**src/rtl/scroll_msg_pkg.sv**
```systemverilog
// Shared character codes, segment patterns and reset message for scroll_msg_display.
package scroll_msg_pkg;

  localparam logic [2:0] CH_H     = 3'b000;
  localparam logic [2:0] CH_E     = 3'b001;
  localparam logic [2:0] CH_L     = 3'b010;
  localparam logic [2:0] CH_O     = 3'b011;
  localparam logic [2:0] CH_BLANK = 3'b100;

  localparam logic [6:0] SEG_OFF = 7'h7F;

  localparam int unsigned RstMsgLen = 5;
  localparam logic [0:RstMsgLen-1][2:0] RST_MSG = {CH_H, CH_E, CH_L, CH_L, CH_O};

  function automatic logic [2:0] rst_char(input int slot);
    logic [2:0] c;
    c = CH_BLANK;
    if (slot >= 0 && slot < RstMsgLen) c = RST_MSG[slot];
    return c;
  endfunction

  // Active-low segments, bit0 = a ... bit6 = g.
  function automatic logic [6:0] seg_of(input logic [2:0] code);
    logic [6:0] s;
    s = SEG_OFF;
    if (!code[2]) begin
      unique case (code[1:0])
        2'b00:   s = 7'b0001001;
        2'b01:   s = 7'b0000110;
        2'b10:   s = 7'b1000111;
        default: s = 7'b1000000;
      endcase
    end
    return s;
  endfunction

endpackage

```
**src/rtl/scroll_msg_display_dec.sv**
```systemverilog
// Combinational character-code to active-low 7-segment decoder (1xx = blank).
module msg_seg_dec
  import scroll_msg_pkg::*;
(
  input  logic [2:0] code_i,
  output logic [6:0] seg_o
);

  always_comb begin
    seg_o = seg_of(code_i);
  end

endmodule

```
**src/rtl/scroll_msg_display.sv**
```systemverilog
// Scrolling message display over NUM_DIGITS 7-segment digits.
// Optional blink blanking enabled by defining SCROLL_MSG_BLINK_EN.
module scroll_msg_display
  import scroll_msg_pkg::*;
#(
  parameter int unsigned NUM_DIGITS = 8,
  parameter int unsigned MSG_LEN    = 8,
  parameter int unsigned TICK_DIV   = 25000000,
  parameter int unsigned IDX_W      = $clog2(MSG_LEN)
) (
  input  logic                    clk,
  input  logic                    rst,
  input  logic                    run,
  input  logic                    dir,
  input  logic                    step,
  input  logic                    load_valid,
  input  logic [IDX_W-1:0]        load_idx,
  input  logic [2:0]              load_char,
`ifdef SCROLL_MSG_BLINK_EN
  input  logic                    blink,
`endif
  output logic [7*NUM_DIGITS-1:0] hex,
  output logic [IDX_W-1:0]        offset,
  output logic                    tick
);

  localparam int unsigned CntW = $clog2(TICK_DIV);
  localparam logic [CntW-1:0] CntMax = CntW'(TICK_DIV - 1);

  // Window decoded from the reset buffer at offset 0.
  function automatic logic [7*NUM_DIGITS-1:0] rst_hex();
    logic [7*NUM_DIGITS-1:0] r;
    r = '0;
    for (int k = 0; k < int'(NUM_DIGITS); k++) begin
      r[7*k +: 7] = seg_of(rst_char((int'(NUM_DIGITS) - 1 - k) % int'(MSG_LEN)));
    end
    return r;
  endfunction

  logic [CntW-1:0]               cnt_q, cnt_d;
  logic [IDX_W-1:0]              offset_q, offset_d;
  logic [MSG_LEN-1:0][2:0]       msg_q;
  logic                          tick_q;
  logic [7*NUM_DIGITS-1:0]       hex_q, hex_d, seg_win;
  logic                          auto_step, step_now;
  logic                          blank_now;

  always_comb begin
    auto_step = run && (cnt_q == CntMax);
    step_now  = step || auto_step;
    cnt_d     = '0;
    if (run && !auto_step) cnt_d = cnt_q + 1'b1;
    offset_d  = offset_q;
    if (step_now) offset_d = dir ? offset_q - 1'b1 : offset_q + 1'b1;
  end

  for (genvar k = 0; k < NUM_DIGITS; k++) begin : g_dig
    localparam logic [IDX_W-1:0] Shift = IDX_W'(NUM_DIGITS - 1 - k);
    logic [IDX_W-1:0] slot;
    assign slot = offset_q + Shift;
    msg_seg_dec u_dec (
      .code_i (msg_q[slot]),
      .seg_o  (seg_win[7*k +: 7])
    );
  end

`ifdef SCROLL_MSG_BLINK_EN
  logic phase_q;

  always_ff @(posedge clk or posedge rst) begin
    if (rst) phase_q <= 1'b0;
    else if (step_now) phase_q <= ~phase_q;
  end

  assign blank_now = blink && phase_q;
`else
  assign blank_now = 1'b0;
`endif

  always_comb begin
    hex_d = blank_now ? {NUM_DIGITS{SEG_OFF}} : seg_win;
  end

  always_ff @(posedge clk or posedge rst) begin
    if (rst) begin
      cnt_q    <= '0;
      offset_q <= '0;
      tick_q   <= 1'b0;
      hex_q    <= rst_hex();
      for (int i = 0; i < int'(MSG_LEN); i++) msg_q[i] <= rst_char(i);
    end else begin
      cnt_q    <= cnt_d;
      offset_q <= offset_d;
      tick_q   <= step_now;
      hex_q    <= hex_d;
      if (load_valid) msg_q[load_idx] <= load_char;
    end
  end

  assign hex    = hex_q;
  assign offset = offset_q;
  assign tick   = tick_q;

endmodule

```
**config.mk**
```make
export PLATFORM = asap7
export DESIGN_NAME = scroll_msg_display
export DESIGN_NICKNAME = d
export VERILOG_FILES = /design/src/rtl/scroll_msg_pkg.sv /design/src/rtl/scroll_msg_display_dec.sv /design/src/rtl/scroll_msg_display.sv
export SDC_FILE = /design/constraint.sdc
export NUM_CORES = 1
export LEC_CHECK = 0
export BUFFER_PORTS_ARGS = -buffer_cell BUFx2_ASAP7_75t_R
export CAP_MARGIN = 15
export CORE_UTILIZATION = 34
export CORNER = BC
export DETAILED_ROUTE_END_ITERATION = 10
export GPL_TIMING_DRIVEN = 0
export SLEW_MARGIN = 25
export SYNTH_ARGS = -nofsm -noshare
export SYNTH_HDL_FRONTEND = slang
export SYNTH_SLANG_ARGS = --single-unit
```
**constraint.sdc**
```tcl
# times in ps, capacitances in fF
create_clock -name clk -period 340 [get_ports clk]
set_input_delay 51 -clock clk [delete_from_list [all_inputs] [get_ports clk]]
set_output_delay 51 -clock clk [all_outputs]
set_load 0.5 [all_outputs]
```
==> run_summary.xml, run 1 <==
<?xml version="1.0" encoding="UTF-8"?>
<metrics>
  <group name="outcome">
    <metric name="status" unit="">complete, no violations</metric>
  </group>
  <group name="timing">
    <metric name="slew-limit-headroom" unit="%">79.31</metric>
    <metric name="max_slew.worst_pin.slew" unit="ps">66.20</metric>
    <metric name="report.final.setup_viol" unit="">0</metric>
    <metric name="final.setup.worst_slack" unit="ps">99.18</metric>
    <metric name="achievable_clock_frequency" unit="MHz">4152</metric>
    <metric name="final.setup_skew" unit="ps">3.777</metric>
    <metric name="timing.final.max_slew_violations" unit="">0</metric>
    <metric name="min_period_over_period" unit="%">70.83</metric>
    <metric name="rsz0062_at_grt" unit="">false</metric>
    <metric name="hold_violations" unit="">0</metric>
    <metric name="period_needed" unit="ps">240.8</metric>
  </group>
  <group name="floorplanning">
    <metric name="fp.dieArea" unit="um^2">290.4</metric>
    <metric name="core.rowCount" unit="">55</metric>
    <metric name="die_h" unit="um">17.04</metric>
    <metric name="die_span_x" unit="um">17.04</metric>
    <metric name="ports" unit="">72</metric>
    <metric name="initial_core_util" unit="%">34.51</metric>
    <metric name="area_of_the_placeable_core" unit="um^2">222.9</metric>
  </group>
  <group name="power_and_ir_drop">
    <metric name="cell_internal_pwr" unit="mW">1.253</metric>
    <metric name="ir_worst_vdd" unit="mV">6.213</metric>
    <metric name="netSwitchingFraction" unit="%">40.92</metric>
    <metric name="power.combinational.fraction" unit="%">62.3</metric>
    <metric name="seqPwrFrac" unit="%">26.5</metric>
    <metric name="leakage" unit="nW">47.27</metric>
    <metric name="p_sw" unit="uW">867.9</metric>
    <metric name="p_per_cell_area" unit="mW/mm^2">23140</metric>
    <metric name="clockPowerShare" unit="%">11.2</metric>
  </group>
  <group name="job">
    <metric name="max_capacitance_violation_count" unit="">0</metric>
  </group>
  <group name="cells_and_area">
    <metric name="diodes" unit="">0</metric>
    <metric name="final-instance-count-excl-fill" unit="">852</metric>
    <metric name="area.growth.synth_to_final" unit="%">19.14</metric>
    <metric name="finalNetCount" unit="">749</metric>
    <metric name="drive_above_1_share" unit="%">32.21</metric>
  </group>
  <group name="critical_path">
    <metric name="critPathBufInv" unit="">5</metric>
    <metric name="crit_path_start_kind" unit="">register</metric>
    <metric name="reg2regPathDepth" unit="">7</metric>
    <metric name="cp_max_fo" unit="">10</metric>
    <metric name="worstSetupPathType" unit="">register to output port</metric>
    <metric name="flop_to_flop_setup_slack" unit="ps">102</metric>
    <metric name="cpLargestDelayFamily" unit="">buffers and inverters</metric>
    <metric name="worst_setup_path_end_kind" unit="">output port</metric>
    <metric name="critical_path.reg2reg.startpoint" unit="">cnt_q[0]</metric>
    <metric name="crit_path_frequent_cell" unit="">BUFx2_ASAP7_75t_R</metric>
    <metric name="crit_chain" unit="">BUFx2 &gt; BUFx2 &gt; BUFx2 &gt; INVx1 &gt; BUFx2</metric>
    <metric name="master_of_the_slowest_instance_on_the_critical_path" unit="">DFFASRHQNx1_ASAP7_75t_R</metric>
    <metric name="critPathRequiredTime" unit="ps">289</metric>
    <metric name="crit_arrival" unit="ps">190</metric>
    <metric name="timing.rr.end" unit="">cnt_q[19]</metric>
    <metric name="cp_slowest_stage_delay" unit="ps">40</metric>
  </group>
  <group name="grt">
    <metric name="grt_pass1_wl" unit="mm">2.347</metric>
    <metric name="grt_usage" unit="%">6.316</metric>
    <metric name="number_of_global_route_vias_before_repair" unit="">4729</metric>
    <metric name="global_route.overflow_total" unit="">0</metric>
    <metric name="grt_max_degree" unit="">41</metric>
  </group>
  <group name="synthesis">
    <metric name="netlist_area" unit="um^2">76.92</metric>
    <metric name="netlist_instances" unit="">561</metric>
    <metric name="synth-seq-cells" unit="">93</metric>
    <metric name="yosysTopAreaCell" unit="">DFFASRHQNx1_ASAP7_75t_R</metric>
    <metric name="synth-warning-count" unit="">1</metric>
    <metric name="synth_sequential_area_ratio" unit="%">45.83</metric>
    <metric name="synth.distinct_cells" unit="">28</metric>
    <metric name="syn_area_per_cell" unit="um^2">0.1371</metric>
    <metric name="netlist.area_leader.share" unit="%">45.83</metric>
    <metric name="synthTopCellsByArea" unit="">DFFASRHQNx1_ASAP7_75t_R 46%, NAND2x1_ASAP7_75t_R 9.0%, OA211x2_ASAP7_75t_R 7.4%, OR3x1_ASAP7_75t_R 7.4%, INVx1_ASAP7_75t_R 4.9%</metric>
  </group>
  <group name="cts">
    <metric name="cts_buffers" unit="">9</metric>
    <metric name="post_cts.repair.setup_buffers" unit="">0</metric>
    <metric name="cts_repair_resize_count" unit="">0</metric>
    <metric name="clock_tree.htree_level_count" unit="">3</metric>
    <metric name="cts.path.max_buffers" unit="">2</metric>
    <metric name="cts_root_buffer" unit="">BUFx4_ASAP7_75t_R</metric>
    <metric name="cts_num_sinks" unit="">93</metric>
    <metric name="worst_skew_pair.late_latency" unit="ps">50</metric>
    <metric name="tritoncts" unit="">done</metric>
    <metric name="cts_hold_buf" unit="">0</metric>
    <metric name="clk_pin_slew" unit="ps">20</metric>
  </group>
  <group name="hold_path">
    <metric name="hold_path.class" unit="">input port to async pin</metric>
  </group>
  <group name="route">
    <metric name="detail-route-antenna-nets" unit="">0</metric>
    <metric name="detail_route.drc_violations" unit="">0</metric>
    <metric name="post_dr_vias_cell" unit="">6.338</metric>
    <metric name="number_of_vias_in_the_routed_layout" unit="">5400</metric>
    <metric name="totalWireLength" unit="mm">1.481</metric>
    <metric name="drt_first_iter_violations" unit="">89</metric>
    <metric name="drt_first_pass_iters" unit="">4</metric>
    <metric name="post_drt_wl_per_cell" unit="um">1.738</metric>
  </group>
  <group name="placed_design">
    <metric name="numPlacedInstances" unit="">836</metric>
    <metric name="place.port_buffers" unit="">71</metric>
    <metric name="preCtsSetupSlack" unit="ps">108.8</metric>
    <metric name="gpl.final_weighted_congestion" unit="">0.5523</metric>
    <metric name="detailed_placer_s_ending_hpwl" unit="mm">1.161</metric>
  </group>
</metrics>
synthesized netlist by cell type, drive strengths merged:
cell,number
DFFASRHQN,93
INV,87
NAND2,79
OR3,65
OA211,49
BUF,39
OA21,24
AND3,23
OR2,18
OAI21,13
OR4,12
AO21,9
AND4,8
AOI22,8
NAND3,7
OR5,7
XNOR2,7
XOR2,6
AND2,3
NOR2,2
OA31,1
TIEHI,1
cell usage in the layout (no fill, tap or decap):
master                   instances
AND2x2_ASAP7_75t_R               2
AND2x4_ASAP7_75t_R               1
AND3x1_ASAP7_75t_R              23
AND4x1_ASAP7_75t_R               8
AO21x1_ASAP7_75t_R               9
AOI22x1_ASAP7_75t_R              8
BUFx12f_ASAP7_75t_R              1
BUFx16f_ASAP7_75t_R              2
BUFx2_ASAP7_75t_R              104
BUFx3_ASAP7_75t_R                6
BUFx4_ASAP7_75t_R                9
BUFx6f_ASAP7_75t_R               1
BUFx8_ASAP7_75t_R                2
DFFASRHQNx1_ASAP7_75t_R         93
INVx1_ASAP7_75t_R               85
INVx2_ASAP7_75t_R                1
INVx3_ASAP7_75t_R                3
INVx4_ASAP7_75t_R                1
NAND2x1_ASAP7_75t_R             79
NAND3x1_ASAP7_75t_R              7
NOR2x1_ASAP7_75t_R               2
OA211x2_ASAP7_75t_R             49
OA21x2_ASAP7_75t_R              24
OA31x2_ASAP7_75t_R               1
OAI21x1_ASAP7_75t_R             13
OR2x2_ASAP7_75t_R               18
OR3x1_ASAP7_75t_R               65
OR4x1_ASAP7_75t_R               11
OR4x2_ASAP7_75t_R                1
OR5x1_ASAP7_75t_R                7
TIEHIx1_ASAP7_75t_R             93
XNOR2x2_ASAP7_75t_R              7
XOR2x2_ASAP7_75t_R               6
worst register-to-register path: stages (launching register included):
cell and delay, ps:
DFFASRHQNx1_ASAP7_75t_R 57, OR5x1_ASAP7_75t_R 40, BUFx6f_ASAP7_75t_R 17, OR4x1_ASAP7_75t_R 27, BUFx3_ASAP7_75t_R 22, OR3x1_ASAP7_75t_R 33
NAND2x1_ASAP7_75t_R 11, OA211x2_ASAP7_75t_R 20
registers in the layout, indices dropped and copies added, names as in the netlist:
name / cells
hex: 40
cnt_q: 25
msg_q: 24
offset: 3
tick: 1
final cells by class:
| type | instances | area, um^2 |
|---|---|---|
| timing repair buffer | 73 | 5.817 |
| clock buffer | 13 | 1.414 |
| multi-input combinational | 341 | 34.61 |
| tap | 110 | 3.208 |
| inverter | 87 | 3.849 |
| sequential | 93 | 35.25 |
| buffer | 39 | 3.193 |
| tie | 93 | 4.068 |
| clock inverter | 3 | 0.2333 |
| fill | 1174 | 131.3 |
power by group through the flow:
stage                     registers [mW]  clock network, mW  logic [mW]
after floorplan                    0.568                  0        1.11
after global placement             0.578                  0        1.32
after detailed placement           0.573                  0        1.33
after CTS                          0.562              0.244        1.33
after global routing               0.566              0.255        1.39
final                              0.561              0.238        1.32
through the flow:
step	TNS (ps)	hold WS (ps)	power (mW)	util [%]	cell area, um^2
after floorplan	0	46.08	1.674	-	80.95
after global placement	-2316	48.51	1.900	40.07	89.33
after detailed placement	0	48.12	1.902	40.37	90.00
after CTS	0	6.468	2.137	41.11	91.65
after global routing	0	3.976	2.212	41.11	91.65
final	0	6.885	2.121	41.11	91.65
per-layer routing:
metal  global-route usage [%]  routed length, um  up-vias
M1                          -                  -     2136
M2                      15.66                617     2970
M3                      11.80                704      251
M4                      1.644                114       43
M5                      2.029                 44        0
M6                          0                  0        0
M7                          0                  0        -
worst max path at each step:
stage / start / slack, ps / depth (start not counted) / end
detailed placement: cnt_q[0] / 109 / 7 / cnt_q[20]
global route: offset[0] / 88 / 5 / offset[0]
global placement: rst / -76 / 2 / hex[41]
finish: offset[1] / 99 / 5 / offset[1]
CTS: offset[1] / 97 / 5 / offset[1]
floorplan: rst / 9 / 1 / hex[0]
cells by family after synthesis:
logic type / Yosys count / share of synthesized area (%)
flip-flops: 93 / 45.83
buffers and inverters: 126 / 9.117
AND/OR/NAND/NOR: 224 / 26.88
XOR/XNOR: 13 / 2.710
other: 1 / 0.05686
AO/OA/AOI/OAI: 104 / 15.41
Note: power is estimated with default switching activity, not from simulation.
==> run 2: changes to the inputs <==
- clock period: 340 -> 220 ps (I/O delays scaled with it)
==> run_summary.xml, run 2 (same netlist as run 1, synthesis figures left out) <==
<?xml version="1.0" encoding="UTF-8"?>
<metrics>
  <group name="outcome">
    <metric name="status" unit="">complete, no violations</metric>
  </group>
  <group name="grt">
    <metric name="number_of_global_route_vias_before_repair" unit="">4646</metric>
    <metric name="global_route.usage.m3" unit="%">11.42</metric>
    <metric name="grt_max_degree" unit="">41</metric>
    <metric name="globalRoutem2Util" unit="%">15.43</metric>
    <metric name="global_route.peak_usage_layer" unit="">M2</metric>
    <metric name="global_route.overflow_total" unit="">0</metric>
    <metric name="grt_pass1_wl" unit="mm">2.319</metric>
    <metric name="global_route_track_usage_on_m4" unit="%">1.890</metric>
    <metric name="grt_usage" unit="%">6.178</metric>
  </group>
  <group name="cts">
    <metric name="clk_pin_slew" unit="ps">20</metric>
    <metric name="cts_buffers" unit="">9</metric>
    <metric name="clock_tree.htree_level_count" unit="">3</metric>
    <metric name="cts_root_buffer" unit="">BUFx4_ASAP7_75t_R</metric>
    <metric name="cts_num_sinks" unit="">93</metric>
    <metric name="worst_skew_pair.late_latency" unit="ps">49</metric>
    <metric name="tritoncts" unit="">done</metric>
    <metric name="cts.path.max_buffers" unit="">2</metric>
  </group>
  <group name="cells_and_area">
    <metric name="drive_above_1_share" unit="%">33.33</metric>
    <metric name="layout_commonest_cell" unit="">BUFx2_ASAP7_75t_R</metric>
    <metric name="filler_cell_count" unit="">1206</metric>
    <metric name="largest_register_ffs" unit="">40</metric>
    <metric name="ff_latch_area" unit="um^2">35.25</metric>
    <metric name="diodes" unit="">0</metric>
    <metric name="finalNetCount" unit="">761</metric>
    <metric name="multi_input_area" unit="um^2">34.63</metric>
    <metric name="area.growth.synth_to_final" unit="%">21.23</metric>
    <metric name="final_cell_mix" unit="">101 x BUFx2_ASAP7_75t_R, 93 x DFFASRHQNx1_ASAP7_75t_R, 93 x TIEHIx1_ASAP7_75t_R</metric>
  </group>
  <group name="timing">
    <metric name="min_period_over_period" unit="%">99.95</metric>
    <metric name="achievable_clock_frequency" unit="MHz">4548</metric>
    <metric name="max_slew.worst_pin.slew" unit="ps">74.11</metric>
    <metric name="timing.final.max_slew_violations" unit="">0</metric>
    <metric name="period_needed" unit="ps">219.9</metric>
    <metric name="rsz0062_at_grt" unit="">true</metric>
    <metric name="finalSetupTns" unit="ps">0</metric>
    <metric name="report.final.setup_viol" unit="">0</metric>
    <metric name="final.hold.worst_slack" unit="ps">5.915</metric>
    <metric name="hold_violations" unit="">0</metric>
    <metric name="slew-limit-headroom" unit="%">76.84</metric>
    <metric name="final.setup_skew" unit="ps">4.195</metric>
  </group>
  <group name="route">
    <metric name="number_of_vias_in_the_routed_layout" unit="">5333</metric>
    <metric name="post_dr_vias_cell" unit="">6.180</metric>
    <metric name="totalWireLength" unit="mm">1.473</metric>
    <metric name="post_drt_wl_per_cell" unit="um">1.707</metric>
    <metric name="detail-route-antenna-nets" unit="">0</metric>
    <metric name="drt_first_iter_violations" unit="">126</metric>
    <metric name="drt_first_pass_iters" unit="">4</metric>
    <metric name="detail_route.drc_violations" unit="">0</metric>
  </group>
  <group name="floorplanning">
    <metric name="core.rowCount" unit="">55</metric>
    <metric name="fp.dieArea" unit="um^2">290.4</metric>
    <metric name="ports" unit="">72</metric>
    <metric name="area_of_the_placeable_core" unit="um^2">222.9</metric>
    <metric name="initial_core_util" unit="%">34.51</metric>
    <metric name="die_h" unit="um">17.04</metric>
    <metric name="die_span_x" unit="um">17.04</metric>
  </group>
  <group name="power_and_ir_drop">
    <metric name="p_per_cell_area" unit="mW/mm^2">36120</metric>
    <metric name="ir_worst_vdd" unit="mV">9.711</metric>
    <metric name="leakage" unit="nW">49.37</metric>
  </group>
  <group name="placed_design">
    <metric name="place.port_buffers" unit="">71</metric>
    <metric name="gpl.final_weighted_congestion" unit="">0.5590</metric>
    <metric name="detailed_placer_s_ending_hpwl" unit="mm">1.142</metric>
  </group>
  <group name="critical_path">
    <metric name="master_of_the_slowest_instance_on_the_critical_path" unit="">DFFASRHQNx1_ASAP7_75t_R</metric>
    <metric name="cp_max_fo" unit="">8</metric>
    <metric name="crit_chain" unit="">OR5x1 &gt; BUFx6f &gt; OR4x1 &gt; BUFx3 &gt; OR3x1 &gt; XOR2x2 &gt; AND2x2</metric>
    <metric name="critPathRequiredTime" unit="ps">257</metric>
    <metric name="crit_arrival" unit="ps">257</metric>
    <metric name="cp_slowest_stage_delay" unit="ps">47</metric>
    <metric name="critPathBufInv" unit="">2</metric>
    <metric name="cpLargestDelayFamily" unit="">simple AND/OR/NAND/NOR gates</metric>
    <metric name="crit_path_start_kind" unit="">register</metric>
    <metric name="worstSetupPathType" unit="">register to register</metric>
    <metric name="worst_setup_path_end_kind" unit="">register</metric>
  </group>
  <group name="job">
    <metric name="max_capacitance_violation_count" unit="">0</metric>
  </group>
  <group name="hold_path">
    <metric name="hold_path.class" unit="">input port to register</metric>
  </group>
</metrics>
-- run 2: stage by stage --
| step | utilization [%] | instance area, um^2 | setup WS (ps) | std cells | total power [mW] |
|---|---|---|---|---|---|
| after detailed placement | 40.37 | 90.00 | -8.545 | 836 | 2.939 |
| after CTS | 41.48 | 92.48 | -5.221 | 856 | 3.360 |
| after floorplan | - | 80.96 | 2.469 | 653 | 2.584 |
| final | 41.83 | 93.25 | 0.1151 | 863 | 3.369 |
| after global routing | 41.83 | 93.25 | -6.135 | 863 | 3.504 |
| after global placement | 40.08 | 89.35 | -10.43 | 834 | 2.932 |
-- run 2: worst paths after layout --
path | from | to | slack (ps) | cells past startpoint
max | cnt_q[4] | cnt_q[24] | 0.1 | 7
min | load_char[2] | msg_q[5] | 6 | 2
max reg2reg | cnt_q[4] | cnt_q[24] | 0.1 | 7
min reg2reg | cnt_q[4] | cnt_q[4] | 49 | 2
max in group asynchronous | rst | hex[7] | 99 | 6
min in group asynchronous | rst | cnt_q[2] | 14 | 4
-- run 2: power by group --
group | leakage (nW) | switching, mW | internal (mW)
combinational | 36.8 | 1.07 | 1.02
sequential | 11.0 | 0.0762 | 0.791
clock | 1.56 | 0.209 | 0.205
-- run 2: area by class of cell --
class | count | share of cell area [%]
plain buffers | 38 | 3.674
repair buffers | 86 | 7.411
flip-flops and latches | 93 | 37.80
well taps | 110 | 3.440
multi-input cells | 341 | 37.13
tie cells | 93 | 4.362
clock buffers | 13 | 1.861
inverters | 87 | 4.143
clock inverters | 2 | 0.1720
-- run 2: routing by layer --
| layer | wire, um | vias up |
|---|---|---|
| M7 | 0 | - |
| M6 | 0 | 0 |
| M5 | 40 | 0 |
| M4 | 114 | 43 |
| M3 | 693 | 206 |
| M2 | 624 | 2925 |
| M1 | - | 2159 |
-- run 2: what timing repair did --
action / in CTS / in global routing
endpoints found under the setup margin: 30 / 30
gates resized for setup: 5 / 8
pin swaps: 7 / 9
endpoints found under the hold margin: 22 / 2
setup buffers: 4 / 6
hold buffers: 2 / 1
-- run 2: worst reg2reg max path, delay by kind of cell, from the launching register on --
kind                   cells  stage delay (ps)
XOR/XNOR                   1               26
buffers and inverters      2               32
flip-flops                 1               47
AND/OR/NAND/NOR            4              103
==> run 3: changes to the inputs <==
- CORE_ASPECT_RATIO: not set -> 0.7
==> run_summary.xml, run 3 (same netlist as run 1, synthesis figures left out) <==
<?xml version="1.0" encoding="UTF-8"?>
<metrics>
  <group name="outcome">
    <metric name="status" unit="">finished with violations</metric>
    <metric name="violations" unit="">setup timing</metric>
  </group>
  <group name="cells_and_area">
    <metric name="ff_latch_area" unit="um^2">35.25</metric>
    <metric name="area.growth.synth_to_final" unit="%">20.75</metric>
    <metric name="layout_commonest_cell" unit="">BUFx2_ASAP7_75t_R</metric>
    <metric name="largest_register_ffs" unit="">40</metric>
    <metric name="multi_input_area" unit="um^2">34.64</metric>
    <metric name="post-route-cell-area" unit="um^2">92.89</metric>
    <metric name="filler_cell_count" unit="">1159</metric>
    <metric name="final_cell_mix" unit="">101 x BUFx2_ASAP7_75t_R, 93 x DFFASRHQNx1_ASAP7_75t_R, 93 x TIEHIx1_ASAP7_75t_R</metric>
    <metric name="diodes" unit="">0</metric>
    <metric name="drive_above_1_share" unit="%">33.55</metric>
    <metric name="finalNetCount" unit="">761</metric>
  </group>
  <group name="timing">
    <metric name="report.final.setup_viol" unit="">1</metric>
    <metric name="period_needed" unit="ps">220.1</metric>
    <metric name="slew-limit-headroom" unit="%">74.35</metric>
    <metric name="final.setup.worst_slack" unit="ps">-0.06029</metric>
    <metric name="final.setup_skew" unit="ps">3.948</metric>
    <metric name="final.hold.worst_slack" unit="ps">4.458</metric>
    <metric name="achievable_clock_frequency" unit="MHz">4544</metric>
    <metric name="timing.final.max_slew_violations" unit="">0</metric>
    <metric name="hold_violations" unit="">0</metric>
    <metric name="max_slew.worst_pin.slew" unit="ps">82.09</metric>
    <metric name="rsz0062_at_grt" unit="">true</metric>
    <metric name="min_period_over_period" unit="%">100.0</metric>
  </group>
  <group name="cts">
    <metric name="cts_root_buffer" unit="">BUFx4_ASAP7_75t_R</metric>
    <metric name="tritoncts" unit="">done</metric>
    <metric name="cts.path.max_buffers" unit="">2</metric>
    <metric name="clock_tree.htree_level_count" unit="">3</metric>
    <metric name="worst_skew_pair.late_latency" unit="ps">50</metric>
    <metric name="cts_buffers" unit="">9</metric>
    <metric name="clk_pin_slew" unit="ps">21</metric>
    <metric name="cts_num_sinks" unit="">93</metric>
  </group>
  <group name="placed_design">
    <metric name="detailed_place.area" unit="um^2">89.48</metric>
    <metric name="detailed_placer_s_ending_hpwl" unit="mm">1.214</metric>
    <metric name="gpl.final_weighted_congestion" unit="">0.5867</metric>
    <metric name="place.port_buffers" unit="">71</metric>
  </group>
  <group name="route">
    <metric name="detail_route.drc_violations" unit="">0</metric>
    <metric name="post_drt_wl_per_cell" unit="um">1.879</metric>
    <metric name="drt_first_pass_iters" unit="">4</metric>
    <metric name="post_dr_vias_cell" unit="">6.561</metric>
    <metric name="drt_first_iter_violations" unit="">212</metric>
    <metric name="totalWireLength" unit="mm">1.590</metric>
    <metric name="detail-route-antenna-nets" unit="">0</metric>
    <metric name="number_of_vias_in_the_routed_layout" unit="">5551</metric>
  </group>
  <group name="grt">
    <metric name="global_route.overflow_total" unit="">0</metric>
    <metric name="grt_usage" unit="%">6.713</metric>
    <metric name="grt_pass1_wl" unit="mm">2.494</metric>
    <metric name="grt_max_degree" unit="">42</metric>
    <metric name="number_of_global_route_vias_before_repair" unit="">4834</metric>
  </group>
  <group name="floorplanning">
    <metric name="initial_core_util" unit="%">34.55</metric>
    <metric name="fp.dieArea" unit="um^2">291.4</metric>
    <metric name="core.rowCount" unit="">46</metric>
    <metric name="ports" unit="">72</metric>
    <metric name="die_span_x" unit="um">19.98</metric>
    <metric name="area_of_the_placeable_core" unit="um^2">222.7</metric>
    <metric name="die_h" unit="um">14.59</metric>
  </group>
  <group name="power_and_ir_drop">
    <metric name="clockPowerShare" unit="%">12.7</metric>
    <metric name="leakage" unit="nW">49.67</metric>
    <metric name="ir_worst_vdd" unit="mV">8.788</metric>
    <metric name="cell_internal_pwr" unit="mW">2.015</metric>
    <metric name="p_sw" unit="mW">1.377</metric>
    <metric name="power.combinational.fraction" unit="%">61.6</metric>
    <metric name="p_per_cell_area" unit="mW/mm^2">36520</metric>
    <metric name="netSwitchingFraction" unit="%">40.59</metric>
    <metric name="seqPwrFrac" unit="%">25.7</metric>
  </group>
  <group name="critical_path">
    <metric name="critPathBufInv" unit="">2</metric>
    <metric name="crit_path_frequent_cell" unit="">BUFx6f_ASAP7_75t_R</metric>
    <metric name="worstSetupPathType" unit="">register to register</metric>
    <metric name="cp_max_fo" unit="">9</metric>
    <metric name="master_of_the_slowest_instance_on_the_critical_path" unit="">DFFASRHQNx1_ASAP7_75t_R</metric>
    <metric name="crit_arrival" unit="ps">256</metric>
    <metric name="crit_path_start_kind" unit="">register</metric>
    <metric name="cpLargestDelayFamily" unit="">simple AND/OR/NAND/NOR gates</metric>
    <metric name="critPathRequiredTime" unit="ps">256</metric>
    <metric name="worst_setup_path_end_kind" unit="">register</metric>
    <metric name="cp_slowest_stage_delay" unit="ps">45</metric>
    <metric name="crit_chain" unit="">OR5x1 &gt; BUFx6f &gt; OR4x1 &gt; BUFx6f &gt; OR3x2 &gt; NAND2x1 &gt; OA211x2</metric>
  </group>
  <group name="hold_path">
    <metric name="hold_path.class" unit="">input port to register</metric>
  </group>
  <group name="job">
    <metric name="max_capacitance_violation_count" unit="">0</metric>
  </group>
</metrics>
[run 3: cell types whose count changed in the layout (fill, tap and decap cells not counted), sizes merged]
| cell | before | now |
|---|---|---|
| INV | 89 | 90 |
[run 3: power groups by stage]
stage	logic [mW]	clock network [mW]	registers [mW]
after global routing	2.19	0.459	0.879
after detailed placement	2.06	0	0.890
after global placement	2.05	0	0.893
after CTS	2.07	0.440	0.871
after floorplan	1.71	0	0.875
final	2.09	0.431	0.871
[run 3: layer usage]
layer / wire length [um] / global-route usage, % / share of wire [%] / vias up
M7: 0 / 0 / 0 / -
M4: 123 / 1.810 / 7.7 / 43
M2: 765 / 18.48 / 48 / 3066
M5: 39 / 1.768 / 2.5 / 0
M3: 661 / 11.03 / 42 / 282
M1: - / - / - / 2160
M6: 0 / 0 / 0 / 0
[run 3: timing repair]
| item | 4_1_cts | 5_1_grt |
|---|---|---|
| gates cloned | 0 | 0 |
| setup endpoints to repair | 30 | 26 |
| hold buffers | 2 | 0 |
| setup buffers | 7 | 4 |
| pin swaps | 7 | 3 |
| hold endpoints to repair | 29 | 0 |
| resized for setup | 7 | 7 |
[run 3: layout make-up]
| cell class | instances | share of cell area [%] |
|---|---|---|
| Sequential cell | 93 | 37.95 |
| Buffer | 38 | 3.704 |
| Clock buffer | 13 | 1.868 |
| Timing Repair Buffer | 86 | 7.456 |
| Multi-Input combinational cell | 341 | 37.29 |
| Clock inverter | 3 | 0.2982 |
| Tap cell | 92 | 2.888 |
| Inverter | 87 | 4.159 |
| Tie cell | 93 | 4.379 |
[run 3: worst paths after layout]
path,from,endpoint,slack [ps],depth (start not counted)
max reg2reg,cnt_q[1],cnt_q[19],-0.06,7
min in group asynchronous,rst,cnt_q[17],6,3
max,cnt_q[1],cnt_q[19],-0.06,7
min reg2reg,cnt_q[4],cnt_q[4],48,2
min,load_char[2],msg_q[5],4,2
max in group asynchronous,rst,hex[14],120,4
[run 3: metrics by stage]
| step | std cells | power, mW | TNS [ps] | utilization (%) | setup slack (ps) |
|---|---|---|---|---|---|
| 3_5_place_dp | 818 | 2.949 | -99.76 | 40.18 | -11.91 |
| 5_1_grt | 846 | 3.531 | -17.92 | 41.72 | -6.050 |
| 4_1_cts | 842 | 3.384 | -3.252 | 41.48 | -1.308 |
| 3_3_place_gp | 816 | 2.942 | -463.8 | 39.89 | -19.45 |
| 6_report | 846 | 3.392 | -0.06029 | 41.72 | -0.06029 |
| 2_1_floorplan | 653 | 2.584 | 0 | - | 2.469 |
